<file path="src/rtl/iram_arb_pkg.sv">
// Shared constants and types for the IRAM port arbiter.
package iram_arb_pkg;

    localparam int unsigned N_CORES = 4;
    localparam int unsigned ADDR_W  = 8;
    localparam int unsigned DATA_W  = 8;
    localparam int unsigned CID_W   = $clog2(N_CORES);

    // Read-return tag travelling alongside the RAM read latency.
    typedef struct packed {
        logic             valid;
        logic [CID_W-1:0] cid;
    } tag_t;

    localparam int unsigned TAG_W = $bits(tag_t);

endpackage

</file>
<file path="src/rtl/iram_port_arbiter_rr_pick.sv">
// Combinational round-robin picker: first eligible core at or after ptr wins.
module rr_pick
    import iram_arb_pkg::*;
(
    input  logic [N_CORES-1:0] elig,
    input  logic [CID_W-1:0]   ptr,
    output logic [N_CORES-1:0] win_oh_c,
    output logic [CID_W-1:0]   win_idx_c,
    output logic               any_c
);

    logic [CID_W-1:0] idx;

    // Scan ptr, ptr+1, ... ; N_CORES is a power of two so CID_W wrap gives the modulo.
    always_comb begin
        win_oh_c  = '0;
        win_idx_c = '0;
        any_c     = 1'b0;
        idx       = '0;
        for (int i = 0; i < N_CORES; i++) begin
            idx = ptr + CID_W'(i);
            if (!any_c && elig[idx]) begin
                any_c          = 1'b1;
                win_idx_c      = idx;
                win_oh_c[idx]  = 1'b1;
            end
        end
    end

endmodule

</file>
<file path="src/rtl/iram_port_arbiter.sv">
// Round-robin arbiter sharing one single-port IRAM between the array cores.
module iram_port_arbiter
    import iram_arb_pkg::*;
#(
    parameter int unsigned RAM_LAT = 1
) (
    input  logic                      i_clk,
    input  logic                      i_rst,
    input  logic [N_CORES-1:0]        i_req_rd,
    input  logic [N_CORES-1:0]        i_req_wr,
    input  logic [N_CORES*ADDR_W-1:0] i_addr,
    input  logic [N_CORES*DATA_W-1:0] i_wdata,
    output logic [N_CORES-1:0]        o_gnt,
    output logic [N_CORES-1:0]        o_rvalid,
    output logic [DATA_W-1:0]         o_rdata,
    output logic [ADDR_W-1:0]         o_ram_addr,
    output logic [DATA_W-1:0]         o_ram_data,
    output logic                      o_ram_rden,
    output logic                      o_ram_wren,
    input  logic [DATA_W-1:0]         i_ram_q
);

    logic [N_CORES-1:0] elig_c;
    logic [N_CORES-1:0] win_oh_c;
    logic [CID_W-1:0]   win_idx_c;
    logic               any_c;
    logic [CID_W-1:0]   ptr_q;
    logic [CID_W-1:0]   cid_q;
    tag_t               tag_q [RAM_LAT];
    tag_t               tag_end;

    // A core granted this cycle is masked so its still-held request is not granted twice.
    assign elig_c  = (i_req_rd | i_req_wr) & ~o_gnt;
    assign tag_end = tag_q[RAM_LAT-1];

    rr_pick u_pick (
        .elig      (elig_c),
        .ptr       (ptr_q),
        .win_oh_c  (win_oh_c),
        .win_idx_c (win_idx_c),
        .any_c     (any_c)
    );

    // Grant and IRAM port registers; a combined rd+wr request performs only the write.
    always_ff @(posedge i_clk or posedge i_rst) begin
        if (i_rst) begin
            o_gnt      <= '0;
            o_ram_addr <= '0;
            o_ram_data <= '0;
            o_ram_rden <= 1'b0;
            o_ram_wren <= 1'b0;
            ptr_q      <= '0;
            cid_q      <= '0;
        end else begin
            o_gnt      <= win_oh_c;
            o_ram_wren <= any_c & i_req_wr[win_idx_c];
            o_ram_rden <= any_c & i_req_rd[win_idx_c] & ~i_req_wr[win_idx_c];
            cid_q      <= win_idx_c;
            if (any_c) begin
                o_ram_addr <= i_addr[32'(win_idx_c)*ADDR_W +: ADDR_W];
                o_ram_data <= i_wdata[32'(win_idx_c)*DATA_W +: DATA_W];
                ptr_q      <= win_idx_c + CID_W'(1);
            end
        end
    end

    // Tag pipeline follows the registered read enable through the RAM latency.
    always_ff @(posedge i_clk or posedge i_rst) begin
        if (i_rst) begin
            for (int i = 0; i < RAM_LAT; i++) begin
                tag_q[i] <= '0;
            end
        end else begin
            tag_q[0] <= {o_ram_rden, cid_q};
            for (int i = 1; i < RAM_LAT; i++) begin
                tag_q[i] <= tag_q[i-1];
            end
        end
    end

    // Read return: one-hot valid to the issuing core, data captured from the RAM.
    always_ff @(posedge i_clk or posedge i_rst) begin
        if (i_rst) begin
            o_rvalid <= '0;
            o_rdata  <= '0;
        end else begin
            o_rvalid <= N_CORES'(tag_end.valid) << tag_end.cid;
            if (tag_end.valid) begin
                o_rdata <= i_ram_q;
            end
        end
    end

endmodule

</file>
<file path="config.mk">
export PLATFORM = ihp-sg13g2
export DESIGN_NAME = iram_port_arbiter
export DESIGN_NICKNAME = d
export VERILOG_FILES = /design/src/rtl/iram_arb_pkg.sv /design/src/rtl/iram_port_arbiter_rr_pick.sv /design/src/rtl/iram_port_arbiter.sv
export SDC_FILE = /design/constraint.sdc
export NUM_CORES = 1
export LEC_CHECK = 0
export ABC_CLOCK_PERIOD_IN_PS = 1900
export BUFFER_PORTS_ARGS = -buffer_cell sg13g2_buf_2
export CAP_MARGIN = 25
export CORE_MARGIN = 20
export CORE_UTILIZATION = 53
export CTS_BUF_LIST = sg13g2_buf_2 sg13g2_buf_4 sg13g2_buf_8
export DETAILED_ROUTE_END_ITERATION = 8
export PLACE_DENSITY_LB_ADDON = 0.2
export SYNTH_ARGS = -nofsm -noshare
export SYNTH_HDL_FRONTEND = slang
export SYNTH_SLANG_ARGS = --single-unit
</file>
<file path="constraint.sdc">
create_clock -name i_clk -period 1.9 [get_ports i_clk]
set_input_delay 0.19 -clock i_clk [delete_from_list [all_inputs] [get_ports i_clk]]
set_output_delay 0.19 -clock i_clk [all_outputs]
set_load 0.005 [all_outputs]
</file>
* Word-level counts from Yosys, hierarchy flattened
Cells that the tools add are included.
Storage, ports and cells: flip-flop bits (word level) 41, input bits 82, output and inout bits 34, word-level logic and storage cells 79
Operators by class: add/sub/neg operators 4, $lt $le $gt $ge 9, shift operators 3, multiplexer cells 32, bitwise gates (word level) 10, reductions and logical operators 10
Operators by type and width (number):
- $shiftx 32x6->8 | 2
- $mux 4 | 4
- $or 4x4->4 | 4
- $lt 2x3->1 const B | 5
- $mux 1 | 14
- $bmux 1 s2 | 6
- $demux 1 s2 | 4
- $ge 2x1->1 const B | 4
- $mux 2 | 4
- $logic_and 1x1->1 | 7
- $add 2x1->2 const B | 2
- $add 2x2->2 const B | 2
- $and 4x4->4 | 1
- $not 4->4 | 1
- $shl 1x2->4 | 1
- $and 1x1->1 | 3
- $logic_not 1->1 | 3
- $not 1->1 | 1

* Logic depth before layout (Yosys ltp)
Gate-level depths: netlist of the first run.
depth in word-level cells 18, depth in mapped cells 8, gate-level depth less buffers 6

* By module
Synthesis of the first run repeated with hierarchy kept, for this count alone.
Second synthesis, totals: cells, all modules 201, area, all modules 4061.8 um^2
By module, submodules not included:
- iram_port_arbiter | times used 1, cells an instance 170, area each 3758.8 um^2, sequential area each 2008.5 um^2
- rr_pick | times used 1, cells an instance 31, area each 303.0 um^2, sequential area each 0.0 um^2

* Worst setup path after synthesis of the first run
Ideal clock, no wire load.
kind input-to-reg, start input port i_req_wr[0], end register o_ram_data[2], library setup time 0.139 ns, arrival 1.108 ns, data required time 1.761 ns, path slack 0.653 ns, stages 8, buffers on the path 2, cells stage by stage or2_1 -> nor2b_2 -> a22oi_1 -> a22oi_1 -> buf_4 -> buf_16 -> mux2_1 -> a221oi_1
On the way: cells in the longest elaborated chain, start to end 15, elaborated cells on any way between the ends 25, classes of those cells shift: 1; mux: 16; bitwise: 2; reduce/logical: 6
Ends and longest elaborated chain:
- from (decl) | line iram_port_arbiter.sv:10 | input logic [N_CORES-1:0] i_req_wr,
- $or 4x4->4 (*) | line iram_port_arbiter.sv:33 | assign elig_c = (i_req_rd | i_req_wr) & ~o_gnt;
- $and 4x4->4 (*) | line iram_port_arbiter.sv:33
- $bmux 1 s2 | line iram_port_arbiter_rr_pick.sv:22 | if (!any_c && elig[idx]) begin
- $mux 1 (not written as such) | line iram_port_arbiter_rr_pick.sv:22
- $mux 1 | line iram_port_arbiter_rr_pick.sv:22
- $logic_not 1->1 | line iram_port_arbiter_rr_pick.sv:22
- $logic_and 1x1->1 | line iram_port_arbiter_rr_pick.sv:22
- $mux 1 | line iram_port_arbiter_rr_pick.sv:22
- $logic_not 1->1 | line iram_port_arbiter_rr_pick.sv:22
- $logic_and 1x1->1 | line iram_port_arbiter_rr_pick.sv:22
- $mux 1 | line iram_port_arbiter_rr_pick.sv:22
- $logic_not 1->1 | line iram_port_arbiter_rr_pick.sv:22
- $logic_and 1x1->1 | line iram_port_arbiter_rr_pick.sv:22
- $mux 2 | line iram_port_arbiter_rr_pick.sv:22
- $shiftx 32x6->8 | line iram_port_arbiter.sv:61 | o_ram_data <= i_wdata[32'(win_idx_c)*DATA_W +: DATA_W];
- to (signal assigned) | line iram_port_arbiter.sv:61
- to (decl) | line iram_port_arbiter.sv:17 | output logic [DATA_W-1:0] o_ram_data,
Every way passes the cells marked *; elsewhere a longest branch is shown, timed or not. The select of a mux whose other input is x is not followed. A chain may end at the register's enable or synchronous reset.

* Worst setup path in the final report of the first run
start register o_gnt[2], end register o_ram_addr[1]
On the way: cells in the longest elaborated chain, start to end 15, elaborated cells on any way between the ends 25, classes of those cells shift: 1; mux: 16; bitwise: 2; reduce/logical: 6
Ends and longest elaborated chain:
- from (decl) | line iram_port_arbiter.sv:13 | output logic [N_CORES-1:0] o_gnt,
- from (signal assigned) | line iram_port_arbiter.sv:55 | o_gnt <= win_oh_c;
- $not 4->4 (*) | line iram_port_arbiter.sv:33
- $and 4x4->4 (*) | line iram_port_arbiter.sv:33
- $bmux 1 s2 | line iram_port_arbiter_rr_pick.sv:22
- $mux 1 (not written as such) | line iram_port_arbiter_rr_pick.sv:22
- $mux 1 | line iram_port_arbiter_rr_pick.sv:22
- $logic_not 1->1 | line iram_port_arbiter_rr_pick.sv:22
- $logic_and 1x1->1 | line iram_port_arbiter_rr_pick.sv:22
- $mux 1 | line iram_port_arbiter_rr_pick.sv:22
- $logic_not 1->1 | line iram_port_arbiter_rr_pick.sv:22
- $logic_and 1x1->1 | line iram_port_arbiter_rr_pick.sv:22
- $mux 1 | line iram_port_arbiter_rr_pick.sv:22
- $logic_not 1->1 | line iram_port_arbiter_rr_pick.sv:22
- $logic_and 1x1->1 | line iram_port_arbiter_rr_pick.sv:22
- $mux 2 | line iram_port_arbiter_rr_pick.sv:22
- $shiftx 32x6->8 | line iram_port_arbiter.sv:60 | o_ram_addr <= i_addr[32'(win_idx_c)*ADDR_W +: ADDR_W];
- to (signal assigned) | line iram_port_arbiter.sv:60
- to (decl) | line iram_port_arbiter.sv:16 | output logic [ADDR_W-1:0] o_ram_addr,
Marks and branches as above.

==> results_dict.tcl, run 1 <==
set metrics [dict create \
    totalNegativeSetupSlack_ps 0 \
    final.min_clock_period_ps 1500 \
    metal3RoutedLength_mm 4.03 \
    die_width_um 128 \
    ioPinCount 116 \
    detailed_routing_wirelength_on_metal2_mm 5.04 \
    post-dp-hpwl_mm 7.68 \
    yosys_register_bits 41 \
    clock-skew-final_ps 6.66 \
    final_area_sq_um 5320 \
    synth_most_common_cell "sg13g2_inv_1" \
    post_cts_resized 0 \
    postCtsSetupRepairBufs 0 \
    clock-root-buffer "sg13g2_buf_4" \
    drtIter0Drc 65 \
    p_leak_nw 153 \
    grt_antenna_before_repair 0 \
    post-synth-top-area-cell "sg13g2_dfrbpq_1" \
    critical_path_arrival_ps 1580 \
    synth.area.top_cells "sg13g2_dfrbpq_1 49%, sg13g2_mux2_1 18%, sg13g2_inv_1 9.5%" \
    cts-root-to-sink-buffers 2 \
    pre_cts_slack_ps 207 \
    clkSlewWorstSetupHoldPaths_ps 50 \
    ys_warn_count 1 \
    portBuffers 115 \
    global_route.overflow_total 0 \
    maxSlewHeadroom 0.864 \
    multi_input_comb_area_sq_um 1540 \
    worst_slack_ps 395 \
    cts.sink_count 41 \
    grt_pass1_vias 2121 \
    unrepaired_setup_endpoints_after_global_routing "false" \
    critical_path.startpoint_type "flop" \
    dr_total_vias 1986 \
    slew_viol_final 0 \
    critical_path.endpoint_type "flop" \
    critical_path_peak_fanout 8 \
    timing_worst_slew_pin_value_ps 342 \
    drt_drc_violations_left 0 \
    placedCellCount 362 \
    fill_cell_count 374 \
    finalSetupViolations 0 \
    worstSetupPathType "flop to flop" \
    gp_congestion 0.572 \
    final.period_utilization 0.792 \
    synth.top_cell.area_share 0.489 \
    synth.cell_area_sq_um 4100 \
    die_area_sq_um 16400 \
    synth.avg_cell_area_sq_um 17.2 \
    vias_cell 5.25 \
    ys_dominant_reg_cell "sg13g2_dfrbpq_1" \
    initial_standard_cell_utilization_of_the_core 0.562 \
    run_status "finished clean" \
    floorplan.tapcells 0 \
    synthesis.instances 238 \
    hold_violations 0 \
    detailroute.wirelength.metal4_um 98 \
    firstDrtPassIters 4 \
    sequential_standard_cell_area_sq_um 2010 \
    drv.max_cap_violation_count 0 \
    synth_nets 320 \
    fanout_violations 0 \
    layout-drive-gt1-share 0.347 \
    netlist-cell-type-count 25 \
    synth.top_cells.by_count "72 x sg13g2_inv_1, 41 x sg13g2_dfrbpq_1, 40 x sg13g2_mux2_1, 19 x sg13g2_a221oi_1, 19 x sg13g2_nor2b_1" \
    synth_seq_area_share 0.489 \
    drtAntennaViolNets 0 \
    power.density_cell_area_nw_per_um2 720 \
    grtUsageTotal 0.0783 \
    tritoncts "done" \
    tritoncts.num_buffers 9 \
    area_growth_pct 29.7 \
    detail_route.wirelength_mm 9.17 \
    achievable-frequency_mhz 665 \
    grt_max_degree 9 \
    final_nets 455 \
    class_of_the_worst_hold_path "input pin to flop" \
    dpl_cell_area_sq_um 5150 \
    vdd_drop_max_mv 6.01 \
    htree_levels 3 \
    worst_hold_slack_ps 163 \
    floorplan.die.height_um 128 \
    wire_length_of_the_first_global_routing_pass_mm 14.0 \
    clkLatencyLatePin_ps 220 \
    placeableCoreArea_sq_um 7300 \
    required_ps 1980 \
    std_cell_rows 22 \
    num_antenna_cells 0 \
    layout.cells.non_filler 378 \
    cts-hold-fix-buffers 0 \
    wire_per_inst_um 24.3 \
]
==> layer usage <==
| layer | vias to the layer above | track usage | share of wire |
|---|---|---|---|
| Metal1 | 1078 | - | - |
| Metal2 | 894 | 0.198 | 0.55 |
| Metal3 | 14 | 0.124 | 0.44 |
| Metal4 | 0 | 0 | 0.011 |
| Metal5 | - | 0 | 0 |
==> path summary, 6_finish.rpt <==
path | start | endpoint | slack [ps] | cells past startpoint
worst max register to register | o_gnt[2] | o_ram_addr[1] | 400 | 7
worst min register to register | cid_q[0] | tag_end[0] | 200 | 0
min in group asynchronous | i_rst | o_ram_addr[2] | 320 | 2
worst min-delay path | i_ram_q[5] | o_rdata[5] | 160 | 2
max in group asynchronous | i_rst | o_ram_rden | 1050 | 4
worst max-delay path | o_gnt[2] | o_ram_addr[1] | 400 | 7
==> final cells by class <==
type                            instances  share of cell area
Clock inverter                          7             0.00716
Timing Repair Buffer                  135               0.227
Clock buffer                            9              0.0245
Sequential cell                        41               0.377
Multi-Input combinational cell        114               0.290
Inverter                               72              0.0736
==> per-stage QoR <==
stage,total power [mW],utilization
after floorplan,3.03,-
after global placement,3.43,0.706
after detailed placement,3.47,0.706
after CTS,3.86,0.729
after global routing,4.04,0.729
final,3.83,0.729
==> cells by family (layout without fill, tap and decap cells) <==
group | Yosys count | count (layout) | synth area share
mux | 41 | 41 | 0.186
simple gates | 41 | 41 | 0.0920
flops | 41 | 41 | 0.489
buf+inv | 83 | 223 | 0.134
compound gates | 32 | 32 | 0.0981
==> report_power, final <==
group          internal (mW)  total (mW)  switching (mW)
combinational          0.892        1.55           0.659
clock                  0.185       0.384           0.199
sequential              1.76        1.90           0.138
total                   2.83        3.83           0.996
==> placed cells by master, fill, tap and decap left out, drive strengths merged <==
cell / count
and2: 1
a21o: 1
nand2: 2
or2: 3
o21ai: 4
nor2: 7
and3: 2
a21oi: 5
nor2b: 20
buf: 144
mux2: 40
inv: 79
nor3: 4
mux4: 1
a22oi: 3
nand2b: 2
a221oi: 19
dfrbpq: 41
==> worst max-delay path, cell delays in order, from the launching register on <==
cell             delay (ps)
sg13g2_dfrbpq_1         210
sg13g2_nor2_1           120
sg13g2_a22oi_1          120
sg13g2_a22oi_1          240
sg13g2_buf_2            210
sg13g2_buf_1            140
sg13g2_mux2_1           170
sg13g2_a221oi_1         150
==> sequential cells by signal, summed over array words and instances (netlist names) <==
signal,flops
o_ram_rden,1
o_rdata,8
o_rvalid,4
o_ram_wren,1
ptr_q,2
o_gnt,4
tag_end,3
o_ram_data,8
o_ram_addr,8
cid_q,2
Power figures use the tool's default switching activity.
==> run 2: changes to the inputs <==
Settings changed: ABC_AREA from default to 1, ABC_CLOCK_PERIOD_IN_PS 1900 to 1300, CORE_UTILIZATION 53 to 47.
Clock period 1.9 ns to 1.3 ns, I/O delays scaled along.
==> run 2 against run 1 <==
The run now ends with negative setup slack unresolved. Via count grew 44%. Critical path depth grew 6. Cell area is 28% higher. Critical endpoint is now ptr_q[1].
==> results_dict.tcl, run 2 <==
set metrics [dict create \
    hold_start "i_ram_q[1]" \
    run_status "finished with violations" \
    layout-drive-gt1-share 0.382 \
    worstSetupPathType "flop to flop" \
    worstPathCellList "buf_1 -> nand2_1 -> nand2_1 -> nand2_2 -> buf_1 -> nand2_1 -> nand2_1 -> nand3_1 -> buf_2 -> buf_4 -> nor2_2 -> nor2_2 -> o21ai_1" \
    yosys_register_bits 41 \
    tritoncts.num_buffers 9 \
    global_route.overflow_total 0 \
    violations_in_the_final_reports "negative setup slack" \
    min_delay_worst_endpoint "o_rdata[1]" \
    unrepaired_setup_endpoints_after_global_routing "true" \
    ys_warn_count 1 \
    synth_seq_area_share 0.409 \
    fanout_violations 0 \
    layout.cells.most_common_list "129 x sg13g2_buf_2, 85 x sg13g2_nand2_1, 73 x sg13g2_nand3_1" \
    die_width_um 142 \
    placeableCoreArea_sq_um 10000 \
    synth_xor_xnor_area_share 0 \
    synth_simple_gate_area_frac 0.415 \
    synth.top_cells.by_count "97 x sg13g2_nand2_1, 73 x sg13g2_nand3_1, 54 x sg13g2_inv_1, 41 x sg13g2_dfrbpq_1, 19 x sg13g2_nand2_2" \
    synth.top_cell.area_share 0.409 \
    floorplan.tapcells 0 \
    metal3RoutedLength_mm 5.23 \
    vias_cell 5.02 \
    post-synth-top-area-cell "sg13g2_dfrbpq_1" \
    critical_path.startpoint_type "flop" \
    grt_max_degree 9 \
    post-dp-hpwl_mm 10.2 \
    final_nets 648 \
    critical_path_peak_fanout 5 \
    detail_route.wirelength_mm 12.2 \
    grt_antenna_before_repair 0 \
    clock-skew-final_ps 7.05 \
    timing_worst_slew_pin_value_ps 222 \
    crit_top_cell "sg13g2_nand2_1" \
    worst_hold_slack_ps 101 \
    synth_comb_area_leader "simple AND/OR/NAND/NOR gates" \
    maxSlewHeadroom 0.911 \
    class_of_the_worst_hold_path "input pin to flop" \
    achievable-frequency_mhz 684 \
    cts-hold-fix-buffers 0 \
    synth_nets 449 \
    final_area_sq_um 6830 \
    drv.max_cap_violation_count 0 \
    detailed_routing_wirelength_on_metal2_mm 6.68 \
    final.period_utilization 1.13 \
    dr_total_vias 2869 \
    critical_path_arrival_ps 1570 \
    worst_slack_ps -163 \
    drt_drc_violations_left 0 \
    largestRegisters "o_ram_addr (8), o_ram_data (8), o_rdata (8)" \
    std_cell_rows 26 \
    slew_viol_final 0 \
    worst_hold_stages 2 \
    synth_most_common_cell "sg13g2_nand2_1" \
    layout.cells.most_common "sg13g2_buf_2" \
    cts-root-to-sink-buffers 2 \
    netlist-cell-type-count 25 \
    grtUsageTotal 0.0813 \
    floorplan.die.height_um 142 \
    reg2reg_from "ptr_q[0]" \
    critical-path-slowest-cell "sg13g2_dfrbpq_2" \
    area_growth_pct 39.1 \
    clkSlewWorstSetupHoldPaths_ps 50 \
    synth.cell_area_sq_um 4910 \
    timing.critical_path.slowest_cell_delay_ps 240 \
    drtAntennaViolNets 0 \
    grt_pass1_vias 2861 \
    wire_length_of_the_first_global_routing_pass_mm 18.3 \
    finalSetupViolations 21 \
    synthesis.instances 367 \
    tritoncts "done" \
    drtIter0Drc 154 \
    hold_violations 0 \
    portBuffers 115 \
    firstDrtPassIters 4 \
    ioPinCount 116 \
    ys_dominant_reg_cell "sg13g2_dfrbpq_1" \
    totalNegativeSetupSlack_ps -3010 \
    initial_standard_cell_utilization_of_the_core 0.491 \
    clock-root-buffer "sg13g2_buf_4" \
    dpl_cell_area_sq_um 6410 \
    critical_path.endpoint_type "flop" \
    detailroute.wirelength.metal4_um 310 \
    num_antenna_cells 0 \
    wire_per_inst_um 21.4 \
    post_synth_mux_area_share 0.0296 \
    die_area_sq_um 20200 \
    clkLatencyLatePin_ps 230 \
    worstRegToRegCells 13 \
    synth_compound_area_frac 0.0159 \
    regToRegEndpoint "ptr_q[1]" \
    highest-signal-layer "Metal4" \
    gp_congestion 0.547 \
    synth.area.top_cells "sg13g2_dfrbpq_1 41%, sg13g2_nand2_1 14%, sg13g2_nand3_1 13%" \
    regToRegSetupSlack_ps -160 \
    final.min_clock_period_ps 1460 \
    required_ps 1400 \
    htree_levels 3 \
    synth.avg_cell_area_sq_um 13.4 \
    cts.sink_count 41 \
]
[run 2: changes by cell type after synthesis, moves of 4 or more]
cell,before,now
sg13g2_nand2_1,2,97
sg13g2_nand3_1,0,73
sg13g2_mux2_1,40,8
sg13g2_a221oi_1,19,0
sg13g2_nand2_2,0,19
sg13g2_inv_1,72,54
sg13g2_nor2b_1,19,2
sg13g2_nor2_2,1,11
sg13g2_nand2b_2,0,9
sg13g2_nand2b_1,2,7
sg13g2_a21oi_1,5,1
sg13g2_nor2_1,6,10
[run 2: worst max-delay path by stage]
stage,cells after the start,end,startpoint
2_1_floorplan,16,o_ram_addr[7],o_gnt[1]
3_3_place_gp,14,o_ram_data[7],ptr_q[0]
3_5_place_dp,14,o_ram_data[7],ptr_q[0]
4_1_cts,15,o_ram_data[7],ptr_q[0]
5_1_grt,16,o_ram_data[7],ptr_q[0]
6_report,13,ptr_q[1],ptr_q[0]
[run 2: final cells by class]
class,count,area (sq um)
Inverter,57,332
Sequential cell,41,2010
Multi-Input combinational cell,250,2320
Clock inverter,7,38.1
Clock buffer,9,131
Timing Repair Buffer,207,2000
Fill cell,528,3170
[run 2: worst max-delay path: cells and delay by family (launching register included)]
kind                   cells  cell delay [ps]
DFF                        1              240
buffers and inverters      4              420
AOI/OAI and AO/OA          1               30
and+or+nand+nor            8              640
[run 2: timing repair]
item                                    4_1_cts  5_1_grt
resized for setup                            26        5
endpoints found under the setup margin       23       25
gates cloned                                  0        0
pin swaps                                    24        9
setup buffers                                12        4
[run 2: cells by family after synthesis]
logic type             Yosys count
muxes                            8
buffers and inverters           76
and+or+nand+nor                234
AOI/OAI and AO/OA                8
DFF                             41
[run 2: through the flow]
step                worst slack [ps]   util  std cells
floorplan                      0.396      -        367
global placement                -182  0.641        540
detailed placement              -242  0.641        540
CTS                             -126  0.679        568
global route                    -306  0.683        571
finish                          -163  0.683        571
[run 2: layer usage]
layer	vias up	GRT usage
Metal5	-	0
Metal4	0	0
Metal3	59	0.125
Metal2	1237	0.211
Metal1	1573	-
Power of run 2 is not shown: default switching activity piles up to over one toggle a cycle in this logic, so the estimate is an artifact.
==> run 3: changes to the inputs <==
Settings changed: ABC_CLOCK_PERIOD_IN_PS 1300 to 1400, CORE_UTILIZATION 47 to 52, PLACE_DENSITY_LB_ADDON 0.2 to 0.15.
Clock period 1.3 ns to 1.4 ns, I/O delays scaled along.
==> run 3 against run 2 <==
Highest routed layer is now Metal5. Count of clock-buffer cells in the layout unchanged. Utilization increased by 9.7 points. The flow still finishes with violations (negative setup slack). Routed wire length increased by 4.3%. Register-to-register slack improved by 60 ps. Critical path depth increased by 3. Hold slack improved by 16 ps. Global-route usage increased by 0.96 points.
==> results_dict.tcl, run 3 (synthesized netlist as in run 2, its figures left out) <==
set metrics [dict create \
    wire_length_of_the_first_global_routing_pass_mm 19.3 \
    dr_total_vias 2974 \
    drv.max_cap_violation_count 0 \
    wire_per_inst_um 22.1 \
    floorplan.die.height_um 137 \
    num_antenna_cells 0 \
    cts-root-to-sink-buffers 2 \
    initial_standard_cell_utilization_of_the_core 0.558 \
    layout-drive-gt1-share 0.378 \
    critical_path_arrival_ps 1610 \
    final_area_sq_um 6870 \
    grt_antenna_before_repair 0 \
    dpl_cell_area_sq_um 6370 \
    grt_pass1_vias 3031 \
    timing_startpoint_of_the_critical_path "ptr_q[0]" \
    finalSetupViolations 19 \
    final.min_clock_period_ps 1500 \
    regToRegSetupSlack_ps -100 \
    critical_path_peak_fanout 8 \
    final_nets 654 \
    clkLatencyLatePin_ps 220 \
    cts.sink_count 41 \
    clkSlewWorstSetupHoldPaths_ps 50 \
    unrepaired_setup_endpoints_after_global_routing "true" \
    portBuffers 115 \
    floorplan.tapcells 0 \
    tritoncts.num_buffers 9 \
    grtUsageTotal 0.0909 \
    regToRegEndpoint "o_ram_data[3]" \
    drtIter0Drc 249 \
    maxSlewHeadroom 0.905 \
    violations_in_the_final_reports "negative setup slack" \
    tritoncts "done" \
    drtAntennaViolNets 0 \
    slew_viol_final 0 \
    drt_drc_violations_left 0 \
    layout.cells.most_common_list "128 x sg13g2_buf_2, 85 x sg13g2_nand2_1, 73 x sg13g2_nand3_1" \
    fanout_violations 0 \
    largestRegisters "o_ram_addr (8), o_ram_data (8), o_rdata (8)" \
    achievable-frequency_mhz 665 \
    std_cell_rows 24 \
    detail_route.wirelength_mm 12.7 \
    clock-root-buffer "sg13g2_buf_4" \
    final.period_utilization 1.07 \
    global_route.overflow_total 0 \
    ioPinCount 116 \
    hold_violations 0 \
    worst_slack_ps -104 \
    worstRegToRegCells 16 \
    endpoint "o_ram_data[3]" \
    clock-skew-final_ps 7.06 \
    worstSetupPathType "flop to flop" \
    critical_path.endpoint_type "flop" \
    critical_path.startpoint_type "flop" \
    reg2reg_from "ptr_q[0]" \
    grt_max_degree 9 \
    firstDrtPassIters 4 \
    vias_cell 5.15 \
    timing_worst_slew_pin_value_ps 237 \
    area_growth_pct 39.8 \
    die_area_sq_um 18800 \
    placeableCoreArea_sq_um 8800 \
    run_status "finished with violations" \
    class_of_the_worst_hold_path "input pin to flop" \
    post-dp-hpwl_mm 10.0 \
    required_ps 1510 \
    gp_congestion 0.576 \
    htree_levels 3 \
    layout.cells.most_common "sg13g2_buf_2" \
    die_width_um 137 \
]
run 3: cell type report:
cell class | instances | area, sq um
Multi-Input combinational cell | 250 | 2320
Timing Repair Buffer | 213 | 2040
Fill cell | 404 | 1930
Clock inverter | 7 | 38.1
Sequential cell | 41 | 2010
Inverter | 57 | 327
Clock buffer | 9 | 131
run 3: repair_timing:
item	in CTS	in global routing
setup buffers	21	7
hold endpoints to repair	0	0
resized for setup	18	12
pin swaps	10	9
hold buffers	0	0
setup endpoints to repair	21	22
run 3: worst min-delay path by stage:
stage	end	cells after the start	startpoint	slack (ps)
floorplan	tag_end[0]	0	cid_q[0]	180
global placement	tag_end[1]	0	cid_q[1]	180
detailed placement	tag_end[1]	0	cid_q[1]	180
CTS	o_rdata[0]	2	i_ram_q[0]	100
global route	o_rdata[1]	2	i_ram_q[1]	90
finish	o_rdata[0]	2	i_ram_q[0]	120
run 3: routing by layer:
metal / global-route usage / wire, um / vias to the layer above
Metal5: 0 / 56 / -
Metal4: 0 / 591 / 2
Metal3: 0.139 / 5370 / 77
Metal2: 0.237 / 6730 / 1312
Metal1: - / - / 1583
run 3: critical path, stage by stage (launching register included):
cell and delay (ps):
sg13g2_dfrbpq_2 240, sg13g2_buf_2 110, sg13g2_nand2_2 50, sg13g2_nand2_2 50
sg13g2_nand2b_2 110, sg13g2_buf_2 90, sg13g2_nand2_2 50, sg13g2_nand2_2 60
sg13g2_nand2_2 60, sg13g2_nand2_2 80, sg13g2_buf_8 110, sg13g2_buf_16 80
sg13g2_nand2b_2 30, sg13g2_nand3_1 120, sg13g2_nand2_1 70, sg13g2_nand2_2 50
sg13g2_nand2_1 40
run 3: through the flow:
| stage | util | cells | hold slack [ps] | setup slack [ps] | TNS [ps] |
|---|---|---|---|---|---|
| floorplan | - | 367 | 184 | 97.1 | 0 |
| global placement | 0.724 | 537 | 184 | -46.0 | -405 |
| detailed placement | 0.724 | 537 | 184 | -121 | -1760 |
| CTS | 0.772 | 574 | 103 | -15.3 | -43.6 |
| global route | 0.781 | 577 | 93.5 | -187 | -2640 |
| finish | 0.781 | 577 | 117 | -104 | -562 |
Power of run 3 is left out for the same reason.
